File: src/rtl/cheshire_xilinx_pkg.sv
// Shared types for the Xilinx-target reset sequencer.
// Latency/backpressure: not applicable (types and helpers only).
package cheshire_xilinx_pkg;

    typedef enum logic [2:0] {
        WAIT_LOCK,
        DRAM_RST,
        WAIT_CALIB,
        HOLD,
        RUN,
        FAIL
    } rst_state_e;

    function automatic int unsigned max3(int unsigned a, int unsigned b, int unsigned c);
        int unsigned m;
        m = (a > b) ? a : b;
        return (m > c) ? m : c;
    endfunction

endpackage

File: src/rtl/cheshire_rst_seq_xilinx_if.sv
// Board-side reset inputs and SoC/DRAM reset outputs of the reset sequencer.
// Latency/backpressure: plain level signals, no handshake.
interface cheshire_rst_seq_xilinx_if;
    logic       clk_locked_i;
    logic       btn_reset_i;
    logic       vio_reset_i;
    logic       dram_calib_done_i;
    logic [1:0] boot_mode_i;
    logic       soc_rst_no;
    logic       dram_rst_o;
    logic [1:0] boot_mode_o;
    logic       fail_o;

    modport master (
        output clk_locked_i, btn_reset_i, vio_reset_i, dram_calib_done_i, boot_mode_i,
        input  soc_rst_no, dram_rst_o, boot_mode_o, fail_o
    );

    modport slave (
        input  clk_locked_i, btn_reset_i, vio_reset_i, dram_calib_done_i, boot_mode_i,
        output soc_rst_no, dram_rst_o, boot_mode_o, fail_o
    );
endinterface

File: src/rtl/cheshire_debounce.sv
// Level debouncer: output follows the input after Cycles consecutive mismatching cycles.
// Latency: Cycles cycles from a stable change; no backpressure.
module cheshire_debounce #(
    parameter int unsigned Cycles = 50000
) (
    input  logic clk_i,
    input  logic rst_ni,
    input  logic d_i,
    output logic q_o
);
    localparam int unsigned CntW = $clog2(Cycles + 1);

    logic [CntW-1:0] cnt_d, cnt_q;
    logic            val_d, val_q;

    // Any cycle where input equals output restarts the mismatch count.
    always_comb begin
        cnt_d = '0;
        val_d = val_q;
        if (d_i != val_q) begin
            if (cnt_q >= CntW'(Cycles - 1)) val_d = d_i;
            else                            cnt_d = cnt_q + CntW'(1);
        end
    end

    always_ff @(posedge clk_i or negedge rst_ni) begin
        if (!rst_ni) begin
            cnt_q <= '0;
            val_q <= 1'b0;
        end else begin
            cnt_q <= cnt_d;
            val_q <= val_d;
        end
    end

    assign q_o = val_q;
endmodule

File: src/rtl/sync.sv
// Multi-flop synchronizer for a single asynchronous level.
// Latency: STAGES cycles; no backpressure.
module sync #(
    parameter int unsigned STAGES     = 2,
    parameter bit          ResetValue = 1'b0
) (
    input  logic clk_i,
    input  logic rst_ni,
    input  logic serial_i,
    output logic serial_o
);
    logic [STAGES-1:0] reg_d, reg_q;

    always_comb begin
        reg_d = {reg_q[STAGES-2:0], serial_i};
    end

    always_ff @(posedge clk_i or negedge rst_ni) begin
        if (!rst_ni) reg_q <= {STAGES{ResetValue}};
        else         reg_q <= reg_d;
    end

    assign serial_o = reg_q[STAGES-1];
endmodule

File: src/rtl/cheshire_rst_seq_xilinx.sv
// Board reset sequencer: lock -> DRAM reset -> calibration -> hold -> SoC run, with FAIL on timeout.
// Latency: inputs pass 2-flop sync (+ debounce for button) + 1 FSM edge; no backpressure.
module cheshire_rst_seq_xilinx
    import cheshire_xilinx_pkg::*;
#(
    parameter int unsigned DebounceCycles     = 50000,
    parameter int unsigned DramRstCycles      = 16,
    parameter int unsigned CalibTimeoutCycles = 2**24,
    parameter int unsigned HoldCycles         = 64,
    parameter bit          UseDram            = 1'b1
) (
    input  logic                      clk_i,
    input  logic                      rst_ni,
    cheshire_rst_seq_xilinx_if.slave  io
);
    localparam int unsigned MaxCnt = max3(DramRstCycles, CalibTimeoutCycles, HoldCycles);
    localparam int unsigned CntW   = $clog2(MaxCnt) + 1;

    localparam logic [CntW-1:0] DramLast  = CntW'(DramRstCycles - 1);
    localparam logic [CntW-1:0] CalibLast = CntW'(CalibTimeoutCycles - 1);
    localparam logic [CntW-1:0] HoldLast  = CntW'(HoldCycles - 1);

    logic lock_sync, calib_sync, btn_sync, btn_deb, req;

    sync #(.STAGES(2), .ResetValue(1'b0)) i_sync_lock (
        .clk_i, .rst_ni, .serial_i(io.clk_locked_i), .serial_o(lock_sync)
    );
    sync #(.STAGES(2), .ResetValue(1'b0)) i_sync_calib (
        .clk_i, .rst_ni, .serial_i(io.dram_calib_done_i), .serial_o(calib_sync)
    );
    sync #(.STAGES(2), .ResetValue(1'b0)) i_sync_btn (
        .clk_i, .rst_ni, .serial_i(io.btn_reset_i), .serial_o(btn_sync)
    );

    cheshire_debounce #(.Cycles(DebounceCycles)) i_debounce (
        .clk_i, .rst_ni, .d_i(btn_sync), .q_o(btn_deb)
    );

    assign req = btn_deb | io.vio_reset_i | ~lock_sync;

    rst_state_e      state_d, state_q;
    logic [CntW-1:0] cnt_d, cnt_q;
    logic            soc_rst_n_d, soc_rst_n_q;
    logic            dram_rst_d, dram_rst_q;
    logic            fail_d, fail_q;
    logic [1:0]      boot_mode_d, boot_mode_q;

    always_comb begin
        state_d = state_q;
        unique case (state_q)
            WAIT_LOCK:  state_d = UseDram ? DRAM_RST : HOLD;
            DRAM_RST:   if (cnt_q >= DramLast) state_d = WAIT_CALIB;
            WAIT_CALIB: begin
                // Calibration wins over a coincident timeout.
                if (calib_sync)              state_d = HOLD;
                else if (cnt_q >= CalibLast) state_d = FAIL;
            end
            HOLD:       if (cnt_q >= HoldLast) state_d = RUN;
            RUN, FAIL:  state_d = state_q;
            default:    state_d = WAIT_LOCK;
        endcase
        if (req) state_d = WAIT_LOCK;

        cnt_d = '0;
        if ((state_d == state_q) && (state_q inside {DRAM_RST, WAIT_CALIB, HOLD}))
            cnt_d = (&cnt_q) ? cnt_q : cnt_q + CntW'(1);

        soc_rst_n_d = (state_d == RUN);
        dram_rst_d  = (state_d inside {WAIT_LOCK, DRAM_RST});
        fail_d      = (state_d == FAIL);
        boot_mode_d = ((state_d == RUN) && (state_q != RUN)) ? io.boot_mode_i : boot_mode_q;
    end

    always_ff @(posedge clk_i or negedge rst_ni) begin
        if (!rst_ni) begin
            state_q     <= WAIT_LOCK;
            cnt_q       <= '0;
            soc_rst_n_q <= 1'b0;
            dram_rst_q  <= 1'b1;
            fail_q      <= 1'b0;
            boot_mode_q <= 2'b00;
        end else begin
            state_q     <= state_d;
            cnt_q       <= cnt_d;
            soc_rst_n_q <= soc_rst_n_d;
            dram_rst_q  <= dram_rst_d;
            fail_q      <= fail_d;
            boot_mode_q <= boot_mode_d;
        end
    end

    assign io.soc_rst_no  = soc_rst_n_q;
    assign io.dram_rst_o  = dram_rst_q;
    assign io.fail_o      = fail_q;
    assign io.boot_mode_o = boot_mode_q;
endmodule
File: src/flat_wrapper.sv
// flat-port wrapper written by rule: the top's interface ports become plain ports
module cheshire_rst_seq_xilinx_flat import cheshire_xilinx_pkg::*;
#(
    parameter int unsigned DebounceCycles     = 50000,
    parameter int unsigned DramRstCycles      = 16,
    parameter int unsigned CalibTimeoutCycles = 2**24,
    parameter int unsigned HoldCycles         = 64,
    parameter bit          UseDram            = 1'b1
)
  (clk_i, rst_ni, io_clk_locked_i, io_btn_reset_i, io_vio_reset_i, io_dram_calib_done_i, io_boot_mode_i, io_soc_rst_no, io_dram_rst_o, io_boot_mode_o, io_fail_o);
  cheshire_rst_seq_xilinx_if io_i ();
  input  logic clk_i;
  input  logic rst_ni;
  input wire logic [$bits(io_i.clk_locked_i)-1:0] io_clk_locked_i;
  input wire logic [$bits(io_i.btn_reset_i)-1:0] io_btn_reset_i;
  input wire logic [$bits(io_i.vio_reset_i)-1:0] io_vio_reset_i;
  input wire logic [$bits(io_i.dram_calib_done_i)-1:0] io_dram_calib_done_i;
  input wire logic [$bits(io_i.boot_mode_i)-1:0] io_boot_mode_i;
  output wire logic [$bits(io_i.soc_rst_no)-1:0] io_soc_rst_no;
  output wire logic [$bits(io_i.dram_rst_o)-1:0] io_dram_rst_o;
  output wire logic [$bits(io_i.boot_mode_o)-1:0] io_boot_mode_o;
  output wire logic [$bits(io_i.fail_o)-1:0] io_fail_o;
  assign io_i.clk_locked_i = io_clk_locked_i;
  assign io_i.btn_reset_i = io_btn_reset_i;
  assign io_i.vio_reset_i = io_vio_reset_i;
  assign io_i.dram_calib_done_i = io_dram_calib_done_i;
  assign io_i.boot_mode_i = io_boot_mode_i;
  assign io_soc_rst_no = io_i.soc_rst_no;
  assign io_dram_rst_o = io_i.dram_rst_o;
  assign io_boot_mode_o = io_i.boot_mode_o;
  assign io_fail_o = io_i.fail_o;
  cheshire_rst_seq_xilinx #(.DebounceCycles(DebounceCycles), .DramRstCycles(DramRstCycles), .CalibTimeoutCycles(CalibTimeoutCycles), .HoldCycles(HoldCycles), .UseDram(UseDram)) u_core (.clk_i(clk_i), .rst_ni(rst_ni), .io(io_i));
endmodule
File: config.mk
export PLATFORM = ihp-sg13g2
export DESIGN_NAME = cheshire_rst_seq_xilinx_flat
export DESIGN_NICKNAME = d
export VERILOG_FILES = /design/src/rtl/cheshire_xilinx_pkg.sv /design/src/rtl/cheshire_rst_seq_xilinx_if.sv /design/src/rtl/cheshire_debounce.sv /design/src/rtl/sync.sv /design/src/rtl/cheshire_rst_seq_xilinx.sv /design/src/flat_wrapper.sv
export SDC_FILE = /design/constraint.sdc
export NUM_CORES = 1
export LEC_CHECK = 0
export ABC_CLOCK_PERIOD_IN_PS = 1530
export BUFFER_PORTS_ARGS = -buffer_cell sg13g2_buf_4
export CAP_MARGIN = 5
export CORE_AREA = 18 18 128 131
export DETAILED_ROUTE_END_ITERATION = 8
export DIE_AREA = 0 0 146 149
export PLACE_DENSITY = 0.55
export SYNTH_ARGS = -nofsm -noshare
export SYNTH_HDL_FRONTEND = slang
export SYNTH_SLANG_ARGS = --single-unit
File: constraint.sdc
create_clock -name clk_i -period 1.53 [get_ports clk_i]
set_input_delay 0.153 -clock clk_i [delete_from_list [all_inputs] [get_ports clk_i]]
set_output_delay 0.153 -clock clk_i [all_outputs]
set_load 0.03 [all_outputs]
File: ihp-sg13g2_excerpts/config.mk
# Excerpt of ihp-sg13g2/config.mk
# A value set with ?= is a default, which the design's own settings replace.
export DONT_USE_CELLS += \
sg13g2_lgcp_1 \
sg13g2_sighold \
sg13g2_slgcp_1 \
sg13g2_dfrbp_2
export MIN_ROUTING_LAYER    ?= Metal2
export MAX_ROUTING_LAYER    ?= Metal5
File: ihp-sg13g2_excerpts/tech.lef
# Excerpt of ihp-sg13g2/lef/sg13g2_tech.lef
LAYER Metal2
  TYPE ROUTING ;
  DIRECTION VERTICAL ;
  PITCH 0.48 ;
  WIDTH 0.20 ;
END Metal2
LAYER Metal3
  TYPE ROUTING ;
  DIRECTION HORIZONTAL ;
  PITCH 0.42 ;
  WIDTH 0.20 ;
END Metal3
LAYER Metal4
  TYPE ROUTING ;
  DIRECTION VERTICAL ;
  PITCH 0.48 ;
  WIDTH 0.20 ;
END Metal4
LAYER Metal5
  TYPE ROUTING ;
  DIRECTION HORIZONTAL ;
  PITCH 0.42 ;
  WIDTH 0.20 ;
END Metal5
# Excerpt of ihp-sg13g2/lef/sg13g2_stdcell.lef
SITE CoreSite
  CLASS CORE ;
  SIZE 0.48 BY 3.78 ;
END CoreSite
File: ihp-sg13g2_excerpts/setRC.tcl
# Excerpt of ihp-sg13g2/setRC.tcl
# Resistance in kohm and capacitance in pF, per um of wire. Final timing uses extracted values instead.
set_layer_rc -layer Metal2 -resistance 2.53519E-03 -capacitance 1.69121E-04
set_layer_rc -layer Metal3 -resistance 1.54329E-03 -capacitance 1.82832E-04
set_layer_rc -layer Metal4 -resistance 6.31424E-04 -capacitance 1.66454E-04
set_layer_rc -layer Metal5 -resistance 6.84051E-04 -capacitance 8.57431E-05
set_wire_rc -signal -resistance 2.07259E-03 -capacitance 1.73072E-04
set_wire_rc -clock -resistance 2.48603E-03 -capacitance 1.44812E-04
File: ihp-sg13g2_excerpts/cells.lib
/* An excerpt, not the whole library; the values are those that the flow read. It holds, for a
   selection of cell families, the type with the most total area after synthesis (run 1). It also
   covers part of the worst setup path after layout (run 1). Some of that path's arcs have their
   delay table, in full. Of an arc's conditions, only those that set its delay on the path are kept.
   Everything else is left out. */
/* ihp-sg13g2/lib/sg13g2_stdcell_typ_1p20V_25C.lib */
library (sg13g2_stdcell_typ_1p20V_25C) {
  delay_model : table_lookup;
  capacitive_load_unit (1,pf);
  leakage_power_unit : "1pW";
  time_unit : "1ns";
  voltage_unit : "1V";
  nom_temperature : 25;
  nom_voltage : 1.2;
  operating_conditions (sg13g2_stdcell_typ_1p20V_25C) {
    process : 1;
    temperature : 25;
    voltage : 1.2;
  }
  lu_table_template (TIMING_DELAY_7x7ds1) {
    variable_1 : input_net_transition;
    variable_2 : total_output_net_capacitance;
  }
  cell (sg13g2_a22oi_1) {
    area : 10.8486;
    pin (Y) {
      direction : "output";
      function : "!((A1*A2)+(B1*B2))";
      timing () {
        related_pin : "B1";
        timing_sense : negative_unate;
        timing_type : combinational;
        when : "(A1 * !A2)";
        cell_rise (TIMING_DELAY_7x7ds1) {
          index_1 ("0.0186, 0.0966, 0.174, 0.3294, 0.6408, 1.263, 2.5074");
          index_2 ("0.001, 0.0234, 0.039, 0.0648, 0.108, 0.18, 0.3");
          values ( \
            "0.0570122, 0.189285, 0.279486, 0.428416, 0.677611, 1.09264, 1.78424", \
            "0.0875936, 0.225227, 0.315707, 0.46484, 0.714441, 1.12967, 1.82213", \
            "0.108453, 0.259634, 0.350844, 0.499918, 0.749359, 1.16515, 1.85599", \
            "0.1374, 0.321113, 0.41991, 0.572738, 0.822456, 1.23777, 1.92887", \
            "0.176961, 0.416226, 0.535882, 0.70812, 0.969771, 1.38781, 2.07851", \
            "0.227735, 0.547114, 0.701041, 0.916426, 1.22169, 1.67299, 2.37297", \
            "0.292571, 0.718108, 0.926576, 1.20906, 1.60081, 2.14383, 2.92616" \
          );
        }
      }
    }
    pin (A1) {
      direction : "input";
      capacitance : 0.00310361;
    }
    pin (A2) {
      direction : "input";
      capacitance : 0.00309569;
    }
    pin (B1) {
      direction : "input";
      capacitance : 0.00303787;
    }
    pin (B2) {
      direction : "input";
      capacitance : 0.00301539;
    }
  }
  cell (sg13g2_and4_1) {
    area : 14.5152;
    cell_leakage_power : 151.909;
    pin (X) {
      direction : "output";
      function : "(A*B*C*D)";
    }
    pin (A) {
      direction : "input";
      capacitance : 0.00236977;
    }
    pin (B) {
      direction : "input";
      capacitance : 0.00249579;
    }
    pin (C) {
      direction : "input";
      capacitance : 0.00249119;
    }
    pin (D) {
      direction : "input";
      capacitance : 0.00249915;
    }
  }
  cell (sg13g2_buf_2) {
    area : 9.072;
    pin (X) {
      direction : "output";
      function : "A";
      timing () {
        related_pin : "A";
        timing_sense : positive_unate;
        timing_type : combinational;
        cell_rise (TIMING_DELAY_7x7ds1) {
          index_1 ("0.0186, 0.0966, 0.174, 0.3294, 0.6408, 1.263, 2.5074");
          index_2 ("0.001, 0.0468, 0.078, 0.1296, 0.216, 0.36, 0.6");
          values ( \
            "0.0560683, 0.126202, 0.169967, 0.241918, 0.362315, 0.562233, 0.895548", \
            "0.0935084, 0.164723, 0.20844, 0.280341, 0.400506, 0.601202, 0.934418", \
            "0.117733, 0.190429, 0.234213, 0.306203, 0.42641, 0.626761, 0.960431", \
            "0.152792, 0.229717, 0.272788, 0.344359, 0.46425, 0.664215, 0.997503", \
            "0.200937, 0.287749, 0.330368, 0.401223, 0.520785, 0.719891, 1.05289", \
            "0.26609, 0.368462, 0.411913, 0.48229, 0.601108, 0.800279, 1.13212", \
            "0.354724, 0.48041, 0.528316, 0.600564, 0.719995, 0.917843, 1.24889" \
          );
        }
      }
    }
    pin (A) {
      direction : "input";
      capacitance : 0.00261926;
    }
  }
  cell (sg13g2_dfrbpq_1) {
    area : 48.9888;
    cell_leakage_power : 510.516;
    pin (Q) {
      direction : "output";
      function : "IQ";
    }
    pin (CLK) {
      direction : "input";
      capacitance : 0.00276968;
    }
    pin (D) {
      direction : "input";
      capacitance : 0.00141962;
    }
    pin (RESET_B) {
      direction : "input";
      capacitance : 0.00508666;
    }
    ff (IQ,IQN) {
      clear : "RESET_B'";
      clocked_on : "CLK";
      next_state : "D";
    }
  }
  cell (sg13g2_nand2_1) {
    area : 7.2576;
    cell_leakage_power : 81.2456;
    pin (Y) {
      direction : "output";
      function : "!(A*B)";
    }
    pin (A) {
      direction : "input";
      capacitance : 0.00288593;
    }
    pin (B) {
      direction : "input";
      capacitance : 0.00297812;
    }
  }
  cell (sg13g2_nor2_1) {
    area : 7.2576;
    cell_leakage_power : 82.9235;
    pin (Y) {
      direction : "output";
      function : "!(A+B)";
    }
    pin (A) {
      direction : "input";
      capacitance : 0.00304068;
    }
    pin (B) {
      direction : "input";
      capacitance : 0.00291906;
    }
  }
  cell (sg13g2_xnor2_1) {
    area : 14.5152;
    cell_leakage_power : 194.767;
    pin (Y) {
      direction : "output";
      function : "!(A^B)";
    }
    pin (A) {
      direction : "input";
      capacitance : 0.00562179;
    }
    pin (B) {
      direction : "input";
      capacitance : 0.00508831;
    }
  }
}
# Yosys cells after proc, flatten, opt, wreduce, memory -nomap -nowiden
# Index checks and enable logic that the tools add are counted.
dict set report totals {
  input_bits 8
  elab_cells 51
  ff_bits 56
  output_inout_bits 5
}
dict set report classes {
  bitwise 3
  n_addsub 2
  mux 10
  reduce_logical 9
  order_cmp 4
  n_eq_ne 12
}
# cell count
set ops {}
lappend ops {{$mux 25} 2}
lappend ops {{$mux 16} 2}
lappend ops {{$add 25x1->25 const B} 1}
lappend ops {{$ge 25x24->1 const B} 1}
lappend ops {{$ge 25x4->1 const B} 1}
lappend ops {{$ge 25x6->1 const B} 1}
lappend ops {{$reduce_and 25->1} 1}
lappend ops {{$add 16x1->16 const B} 1}
lappend ops {{$ge 16x16->1 const B} 1}
lappend ops {{$mux 3} 5}
lappend ops {{$pmux 3 s5} 1}
lappend ops {{$eq 3x3->1 const B} 4}
lappend ops {{$eq 3x1->1 const B} 2}
lappend ops {{$eq 3x2->1 const B} 2}
lappend ops {{$logic_not 3->1} 2}
lappend ops {{$eq 3x3->1} 1}
lappend ops {{$ne 3x3->1 const B} 1}
lappend ops {{$reduce_bool 3->1} 1}
lappend ops {{$logic_and 1x1->1} 2}
lappend ops {{$ne 2x2->1 const B} 1}
lappend ops {{$or 1x1->1} 2}
lappend ops {{$reduce_and 2->1} 1}
lappend ops {{$reduce_bool 2->1} 1}
lappend ops {{$reduce_or 2->1} 1}
lappend ops {{other kinds (2)} 2}

# Longest topological paths before layout
# Gate-level depths: netlist (run 1).
dict set report depth {
  depth_word 8
  ltp_mapped 8
  ltp_nobuf 6
}

# By module
# A second synthesis (run 1) with hierarchy kept.
dict set report hier_totals {
  cells_unflattened 274
  area_unflattened_um2 5218.2
}
# mod instances cells_per_inst area_per_inst_um2
set modules_own_cells {}
lappend modules_own_cells {cheshire_rst_seq_xilinx 1 183 3318.5}
lappend modules_own_cells {cheshire_debounce 1 85 1605.7}
lappend modules_own_cells {sync 3 2 98.0}

# Least setup slack after synthesis (run 1)
# OpenSTA, ideal clock, no wires.
dict set report synth_timing {
  path_kind {reg-to-reg}
  startpoint {reg u_core.cnt_q[0]}
  endpoint {reg u_core.cnt_q[16]}
  stages_incl_launch_ff 7
  setup_slack_ns 0.220
  arrival_ns 1.180
  setup_ns 0.130
  n_path_buf 0
  required_time_ns 1.400
  path_cell_list {dfrbpq_1 > nand4_1 > nor4_2 > nand4_1 > nor3_2 > xnor2_1 > nor3_1}
}
dict set report synth_between {
  elab_chain_cells 8
  word_cells_on_any_way 16
  classes_between {add/sub (1); order compare (3); eq/ne (2); mux (8); reduce/logical (2)}
}
# item line_no
set synth_rtl {}
lappend synth_rtl {{start, declared} cheshire_rst_seq_xilinx.sv:42} ;# logic [CntW-1:0] cnt_d, cnt_q;
lappend synth_rtl {{start signal, assigned} cheshire_rst_seq_xilinx.sv:84} ;# cnt_q <= cnt_d;
lappend synth_rtl {{$ge 25x24->1} cheshire_rst_seq_xilinx.sv:56} ;# else if (cnt_q >= CalibLast) state_d = FAIL;
lappend synth_rtl {{$mux 3} cheshire_rst_seq_xilinx.sv:56}
lappend synth_rtl {{$mux 3} cheshire_rst_seq_xilinx.sv:55} ;# if (calib_sync) state_d = HOLD;
lappend synth_rtl {{$pmux 3 s5} cheshire_rst_seq_xilinx.sv:50} ;# unique case (state_q)
lappend synth_rtl {{$mux 3} cheshire_rst_seq_xilinx.sv:62} ;# if (req) state_d = WAIT_LOCK;
lappend synth_rtl {{$eq 3x3->1} cheshire_rst_seq_xilinx.sv:65} ;# if ((state_d == state_q) && (state_q inside {DRAM_RST, WAIT_CALIB, HOLD}))
lappend synth_rtl {{$logic_and 1x1->1} cheshire_rst_seq_xilinx.sv:65}
lappend synth_rtl {{$mux 25 *} cheshire_rst_seq_xilinx.sv:65}
lappend synth_rtl {{named net u_core.cnt_d[16]} cheshire_rst_seq_xilinx.sv:42}
# Mark *: on every way through the listed nets, which the timed path passes. The rest lies on a longest branch. The select of a mux whose other input is x is not followed.
# A chain may end at the register's enable or synchronous reset.

# Worst setup path after layout (run 1)
dict set report layout_timing {
  startpoint {reg u_core.cnt_q[2]}
  endpoint {reg u_core.cnt_q[11]}
}
# Same word-level chain as after synthesis.

# Cells and area after synthesis (run 1), for the excerpt's cell types
# lib_cell count area_um2
set synth_cell_usage {}
lappend synth_cell_usage {dfrbpq_1 55 2694.4}
lappend synth_cell_usage {nor2_1 45 326.6}
lappend synth_cell_usage {xnor2_1 19 275.8}
lappend synth_cell_usage {nand2_1 22 159.7}
lappend synth_cell_usage {and4_1 4 58.1}
lappend synth_cell_usage {a22oi_1 3 32.5}
lappend synth_cell_usage {buf_2 2 18.1}
lappend synth_cell_usage {{other types (24)} 107 1161.2}
lappend synth_cell_usage {total 257 4726.4}

# Worst setup path after layout (run 1), arc by arc
# Loads are pin plus wire capacitance. Wire resistance can move a delay away from a plain table lookup.
dict set report layout_path_start {
  path_kind {reg-to-reg}
  launch_clock_arrival_ns 0.2300
}
# lib_cell pins edge_in_out wire_delay_in_ns input_transition_ns load_pF cell_delay_ns out_arrival_ns
set layout_path_arcs {}
lappend layout_path_arcs {dfrbpq_1 CLK->Q rise->rise 0.0000 0.0466 0.0189 0.2219 0.4519}
lappend layout_path_arcs {nand4_1 B->Y rise->fall 0.0002 0.0843 0.0030 0.1092 0.5613}
lappend layout_path_arcs {buf_2 A->X fall->fall 0.0000 0.0817 0.0128 0.1064 0.6677}
lappend layout_path_arcs {buf_1 A->X fall->fall 0.0002 0.0335 0.0067 0.0730 0.7409}
lappend layout_path_arcs {or3_2 A->X fall->fall 0.0000 0.0303 0.0242 0.2170 0.9580}
lappend layout_path_arcs {or2_1 A->X fall->fall 0.0002 0.0736 0.0041 0.1224 1.0805}
lappend layout_path_arcs {a22oi_1 B1->Y fall->rise 0.0000 0.0314 0.0084 0.1058 1.1863}
lappend layout_path_arcs {a21o_1 A1->X rise->rise 0.0001 0.1069 0.0077 0.1412 1.3276}
lappend layout_path_arcs {buf_2 A->X rise->rise 0.0001 0.0470 0.0423 0.1327 1.4604}
lappend layout_path_arcs {nor2_1 A->Y rise->fall 0.0009 0.0951 0.0027 0.0563 1.5175}
dict set report layout_capture {
  arrival_ns 1.5175
  required_time_ns 1.6488
  setup_slack_ns 0.1312
}

==> out/qor.csv, run 1 <==
stage,metric,value,unit
run_status,outcome,"finished, final reports clean",
critical_path,Worst path top cell family by delay,simple AND/OR/NAND/NOR gates,
critical_path,CP peak stage delay,220,ps
grt,first-pass GRT wire length,11400,um
sta,period utilization,91.4,%
finish,"leading cell type in the layout, fill and taps excluded",dfrbpq_1,
critical_path,Critical R2R Capture,u_core.cnt_q[11],
routing,DR WL/cell,22.0,um
grt,GRT Resource Usage Total,4.67,%
synthesis,XOR/XNOR Fraction of Synth Area,11.7,%
synthesis,Cell variety after synth,31,
clock_tree,CTS tree,built,
clock_tree,Clock Tree Buf Depth,2,
sta,final hold vios,0,
grt,largest net degree at the start of global routing,9,
die,DIE HEIGHT,149,um
critical_path,"Slowest-stage cell, CP",dfrbpq_1,
sta,pins over their fanout limit,0,
die,die width,146,um
die,Die Area,0.0218,mm2
worst_hold_path,hold path startpoint,io_boot_mode_i[0],
pwr,Sequential Power Share,77.5,%
critical_path,worst path arrival time,1520,ps
sta,RSZ-0062 raised after global routing,false,
flow_run,max_cap viols,0,
die,starting density of the core,39.4,%
grt,initial antenna violation count,0,
routing,vias,1821,
critical_path,CP most frequent cell,buf_2,
routing,Iter 0 DRT Violations,112,
die,n_taps,0,
synthesis,main combinational cell family by area after synthesis,simple AND/OR/NAND/NOR gates,
sta,slew margin rel.,89.4,%
critical_path,WS Path Type,reg2reg,
routing,routed wire length,6750,um
worst_hold_path,Hold Path Sink,u_core.io.boot_mode_o[0],
clock_tree,Num CTS Buffers,9,
critical_path,RR Startpoint,u_core.cnt_q[2],
pwr,Internal,2.19,mW
pwr,peak supply drop,2.96,mV
clock_tree,"Clk Latency, worst-skew pair",240,ps
sta,"Slew Viols, Final",0,
pwr,Pleak,440,nW
grt,total grt overflow,0,
finish,area delta synth->final,11.4,%
sta,clk_skew,8.80,ps
place,RePlAce Congestion,0.463,
critical_path,critical-path cell list,"nand4_1, buf_2, buf_1, or3_2, or2_1, a22oi_1, a21o_1, buf_2, nor2_1",
critical_path,Critical Path RT,1650,ps
synthesis,Mapped Area,0.00473,mm2
worst_hold_path,Worst Hold Path Cells,2,
routing,DR WL Metal4,135,um
worst_hold_path,Hold Crit Class,in2reg,
synthesis,Compound-Gate Fraction of Synth Area,2.61,%
place,I/O Buffers,12,
synthesis,post-synthesis simple-gate area fraction,25.4,%
place,DP Wirelength,5110,um
sta,Slew @ Worst Pin,266,ps
critical_path,critical path capture point type,flip-flop,
synthesis,Synth Net Count,265,
clock_tree,"Reg clk slew, reported paths",50,ps
synthesis,"Avg Cell Area, Syn",18.4,um2
finish,ANT cells,0,
critical_path,Setup crit start,u_core.cnt_q[2],
sta,Tmin final,1400,ps
routing,residual DRC count,0,
clock_tree,Sink Count,55,
critical_path,Worst setup SP type,flip-flop,
finish,Final #Nets,316,
pwr,"Power, Total",2.52,mW
critical_path,R2R depth,9,
routing,DR pass1 iterations,4,
sta,Fmax achieved,715,MHz
clock_tree,htree depth,3,
synthesis,Yosys reg bits,55,
synthesis,Gate Count Post-Synth,257,
die,Core Area,0.0120,mm2
finish,fill count,725,
routing,Metal2 Wirelength,3730,um
critical_path,R2R setup slack,130,ps
die,Row Count,29,
grt,vias in the first global route,1945,
clock_tree,Root Buffer,buf_4,
finish,"commonest cells after routing, fill and taps aside","55 x dfrbpq_1, 45 x nor2_1, 25 x buf_1",
sta,final setup vio count,0,
pwr,Clock power frac,20.0,%
pwr,Power per Cell Area,479,mW/mm2
finish,share of layout cells above drive strength 1,10.4,%
pwr,switching share of power,13.1,%
critical_path,Worst Path Max Fanout,8,
die,IO Count,13,
synthesis,sequential share of the synthesized area,57.0,%
sta,TNS Setup,0,ps
critical_path,Crit path buffers/inverters,3,
routing,"antenna viol nets, final",0,
routing,vias per cell,5.93,
routing,Metal3 WL,2880,um
synthesis,multiplexer share of the synthesized area,1.15,%
synthesis,"Warnings, synthesis",1,
pwr,Psw,0.329,mW
pwr,power share of the combinational group,2.6,%
logic make-up after synthesis:
group           count (synthesis)
simple gates                  134
xor+xnor                       38
flops                          55
compound gates                 12
mux                             3
buf+inv                        15
power by group through the flow:
stage          logic, mW  clock network (mW)  registers (mW)
6_report          0.0647               0.504            1.95
5_1_grt           0.0732               0.580            1.95
4_1_cts           0.0663               0.534            1.95
3_5_place_dp      0.0612                   0            1.98
3_3_place_gp      0.0602                   0            1.98
2_1_floorplan     0.0190                   0            1.98
worst reg2reg max path: stages, from the launching register on:
cell	delay, ps
dfrbpq_1	220
nand4_1	110
buf_2	110
buf_1	70
or3_2	220
or2_1	120
a22oi_1	110
a21o_1	140
buf_2	130
nor2_1	60
worst max-delay path by stage:
stage / endpoint / slack [ps] / cells after the start
after floorplan: u_core.cnt_q[16] / 220 / 6
after global placement: u_core.cnt_q[4] / 120 / 8
after detailed placement: u_core.cnt_q[18] / 90 / 8
after CTS: u_core.cnt_q[11] / 80 / 8
after global routing: u_core.cnt_q[20] / 6 / 7
final: u_core.cnt_q[11] / 130 / 9
sequential cells by signal (all words and copies together), names as in the netlist:
signal	count
u_core.cnt_q	24
u_core.i_debounce.cnt_q	16
u_core.state_q	3
u_core.i_sync_btn.reg_q	2
u_core.i_sync_calib.reg_q	2
u_core.i_sync_lock.reg_q	2
u_core.io.boot_mode_o	2
u_core.i_debounce.q_o	1
u_core.io.dram_rst_o	1
u_core.io.fail_o	1
u_core.io.soc_rst_no	1
per-layer routing:
metal	share of wire, %	vias to the layer above	track usage, %
Metal5	0	-	0
Metal4	2.0	0	0
Metal3	43	24	7.33
Metal2	55	785	12.0
Metal1	-	1012	-
metrics by stage:
step | hold slack, ps | std cells | area [um2] | util [%] | setup WS [ps]
after floorplan | 184 | 257 | 4730 | - | 220
after global placement | 185 | 292 | 5070 | 42.2 | 124
after detailed placement | 185 | 292 | 5070 | 42.2 | 94.7
after CTS | 94.0 | 305 | 5250 | 43.8 | 82.2
after global routing | 71.9 | 307 | 5270 | 43.9 | 6.33
final | 111 | 307 | 5270 | 43.9 | 131
layout make-up:
| cell class | count | area [um2] | area share [%] |
|---|---|---|---|
| flip-flops and latches | 55 | 2690 | 51.2 |
| multi-input cells | 187 | 1930 | 36.6 |
| repair buffers | 46 | 459 | 8.72 |
| clock buffers | 9 | 131 | 2.48 |
| inverters | 9 | 49.0 | 0.930 |
| clock inverters | 1 | 5.44 | 0.103 |
repair_timing:
item / in CTS / in global routing
endpoints found under the setup margin: 0 / 24
setup buffers: 0 / 2
hold endpoints to repair: 3 / 0
hold buffers: 3 / 0
gates resized for setup: 0 / 0
synthesized netlist by cell type:
cell type	instances	share of area, %
nor3_2	2	0.69
a21o_1	1	0.27
or3_1	1	0.27
buf_2	2	0.38
nor4_2	1	0.46
nor2b_1	5	0.96
xnor2_1	19	5.8
nor2b_2	1	0.27
nand4_1	10	2.3
or3_2	1	0.31
nor2_1	45	6.9
inv_1	9	1.0
a21oi_1	4	0.77
nor3_1	15	2.9
xor2_1	19	5.8
a22oi_1	3	0.69
or2_1	2	0.38
o21ai_1	3	0.58
nor4_1	6	1.4
and2_1	4	0.77
nand3_1	10	1.9
a221oi_1	1	0.31
and4_1	4	1.2
nand2_1	22	3.4
or4_1	2	0.61
buf_4	1	0.31
nand2b_1	2	0.38
mux2_1	3	1.2
and3_1	1	0.27
buf_1	3	0.46
dfrbpq_1	55	57
No activity file was read; power rests on OpenSTA's default activity.
==> run 2: changes to the inputs <==
BUFFER_PORTS_ARGS = not set   (was -buffer_cell sg13g2_buf_4)
DONT_BUFFER_PORTS = 1   (was not set)
PLACE_DENSITY = not set   (was 0.55)
PLACE_DENSITY_LB_ADDON = 0.25   (was not set)
==> run 2 against run 1 <==
Sequential cell count unchanged. Via count fell by 2.4%. Fmax down 0.96%. Hold slack got worse by 94 ps. Global-route usage decreased by 0.074 points. Final area is 5.4% lower. Non-clock buffer count is 27 lower. Final cell count down 8.8%. Power down 1.5%. Worst setup slack worse by 14 ps. First-iteration DRC count decreased by 22%. Largest power group unchanged. Highest routed layer unchanged.
==> out/qor.csv, run 2 (synthesis gave the netlist of run 1 again) <==
stage,metric,value,unit,change
finish,area delta synth->final,5.45,%,
finish,Final #Nets,289,,-8.5%
grt,vias in the first global route,1921,,-1.2%
pwr,power share of the combinational group,1.2,%,-1.4 points
routing,DR WL/cell,23.3,um,+5.9%
critical_path,critical path capture point type,flip-flop,,
die,DIE HEIGHT,149,um,unchanged
critical_path,WS Path Type,reg2reg,,
clock_tree,Sink Count,55,,unchanged
pwr,Sequential Power Share,78.7,%,+1.2 points
grt,largest net degree at the start of global routing,56,,+47
sta,final setup vio count,0,,unchanged
routing,DR pass1 iterations,4,,unchanged
die,starting density of the core,39.4,%,unchanged
sta,clk_skew,3.26,ps,-5.53 ps
sta,Tmin final,1410,ps,+13.5 ps
die,Row Count,29,,unchanged
grt,GRT Resource Usage Total,4.59,%,-0.074 points
critical_path,worst path arrival time,1530,ps,about the same
sta,final hold vios,0,,unchanged
finish,biggest regs,"u_core.cnt_q: 24 flops, u_core.i_debounce.cnt_q: 16 flops, u_core.state_q: 3 flops",,
place,RePlAce Congestion,0.475,,+2.7%
routing,vias,1777,,-2.4%
routing,vias per cell,6.35,,+7.0%
sta,smallest hold slack,16.8,ps,-93.9 ps
critical_path,Worst Path Max Fanout,6,,-2
finish,share of layout cells above drive strength 1,6.07,%,-4.4 points
pwr,switching share of power,12.3,%,-0.79 points
routing,routed wire length,6510,um,-3.5%
critical_path,"Slowest-stage cell, CP",or3_2,,
sta,final setup margin,118,ps,-13.5 ps
pwr,Power per Cell Area,499,mW/mm2,+4.1%
pwr,Pleak,458,nW,+4.0%
pwr,Internal,2.18,mW,-0.58%
worst_hold_path,Hold Crit Class,in2async,,
grt,first-pass GRT wire length,11100,um,-2.0%
critical_path,Crit path buffers/inverters,1,,-2
finish,Largest Register,u_core.cnt_q,,
die,Die Area,0.0218,mm2,unchanged
routing,Iter 0 DRT Violations,87,,-22%
sta,Slew @ Worst Pin,205,ps,-60.6 ps
clock_tree,CTS tree,built,,
sta,"Slew Viols, Final",0,,unchanged
finish,"leading cell type in the layout, fill and taps excluded",dfrbpq_1,,
finish,max FFs per register,24,,unchanged
run_status,outcome,"finished, final reports clean",,
die,die width,146,um,unchanged
finish,ANT cells,0,,unchanged
clock_tree,Num CTS Buffers,9,,unchanged
finish,fin cells,280,,-8.8%
clock_tree,Clock Tree Buf Depth,2,,unchanged
routing,residual DRC count,0,,unchanged
clock_tree,"Clk Latency, worst-skew pair",230,ps,about the same
flow_run,max_cap viols,0,,unchanged
finish,Layout Utilization,41.5,%,-2.4 points
sta,Fmax achieved,708,MHz,-0.96%
critical_path,CP peak stage delay,260,ps,+40 ps
sta,pins over their fanout limit,0,,unchanged
grt,initial antenna violation count,0,,unchanged
sta,slew margin rel.,91.8,%,+2.4 points
place,DP Wirelength,4620,um,-9.5%
finish,"commonest cells after routing, fill and taps aside","55 x dfrbpq_1, 45 x nor2_1, 22 x nand2_1",,
critical_path,Worst path top cell family by delay,simple AND/OR/NAND/NOR gates,,
grt,total grt overflow,0,,unchanged
place,setup slack at placement,99.0,ps,+4.30 ps
pwr,Clock power frac,20.1,%,about the same
die,n_taps,0,,unchanged
critical_path,critical-path cell list,"nand4_1, or3_2, or2_1, a22oi_1, a21o_1, buf_1, nor2_1",,
die,IO Count,13,,unchanged
critical_path,Critical Path RT,1650,ps,about the same
clock_tree,htree depth,3,,unchanged
place,I/O Buffers,0,,-12
clock_tree,Root Buffer,buf_4,,
routing,"antenna viol nets, final",0,,unchanged
pwr,peak supply drop,6.10,mV,+110%
clock_tree,"Reg clk slew, reported paths",50,ps,about the same
sta,period utilization,92.3,%,+0.89 points
place,placed cells,266,,-8.9%
critical_path,Worst setup SP type,flip-flop,,
die,Core Area,0.0120,mm2,unchanged
pwr,Psw,0.305,mW,-7.4%
sta,RSZ-0062 raised after global routing,true,,
==> run 2: cell count changes in the layout (fill, tap and decap cells not counted) <==
cell    previous run  this run
buf_4             21        10
and2_2             0         1
and2_1             4         3
buf_1             25        14
buf_2              6         1
==> run 2: power groups by stage <==
stage               logic [mW]  registers, mW  clock network [mW]
finish                  0.0300           1.96               0.500
CTS                     0.0298           1.95               0.525
global route            0.0351           1.95               0.575
global placement        0.0250           1.98                   0
detailed placement      0.0252           1.98                   0
floorplan               0.0190           1.98                   0
==> run 2: what timing repair did <==
action / 4_1_cts / 5_1_grt
gates resized for setup: 0 / 2
endpoints found under the hold margin: 3 / 0
setup buffers: 0 / 1
setup endpoints to repair: 0 / 16
hold buffers: 3 / 0
==> run 2: worst register-to-register path, stage by stage (launching register included) <==
cell and delay [ps]:
dfrbpq_1 230, nand4_1 220, or3_2 260, or2_1 120
a22oi_1 100, a21o_1 150, buf_1 150, nor2_1 70
==> run 2: final cells by class <==
cell class	instances	area (um2)
Fill cell	707	7010
Sequential cell	55	2690
Timing Repair Buffer	19	174
Clock buffer	9	131
Inverter	9	49.0
Multi-Input combinational cell	187	1930
Clock inverter	1	5.44
==> run 2: final timing paths <==
path	from	to	slack, ps	depth (start not counted)
worst max-delay path	u_core.cnt_q[1]	u_core.cnt_q[18]	120	7
worst min-delay path	rst_ni	u_core.i_debounce.cnt_q[11]	20	0
worst max register to register	u_core.cnt_q[1]	u_core.cnt_q[18]	120	7
worst min register to register	u_core.i_sync_btn.reg_q[0]	u_core.i_sync_btn.reg_q[1]	200	0
max in group asynchronous	rst_ni	u_core.cnt_q[14]	1480	0
min in group clk_i	io_boot_mode_i[0]	u_core.io.boot_mode_o[0]	50	1
==> run 2: layer usage <==
layer	wire, um	track usage [%]	vias up	share of wire [%]
Metal4	183	0	0	2.8
Metal1	-	-	961	-
Metal3	2880	7.42	37	44
Metal2	3450	11.5	779	53
Metal5	0	0	-	0
==> run 2: metrics by stage <==
stage	instance area (um2)	total power, mW	TNS [ps]
2_1_floorplan	4730	2.00	0
3_3_place_gp	4780	2.01	0
3_5_place_dp	4780	2.01	0
4_1_cts	4970	2.51	0
5_1_grt	4980	2.56	-51.1
6_report	4980	2.49	0
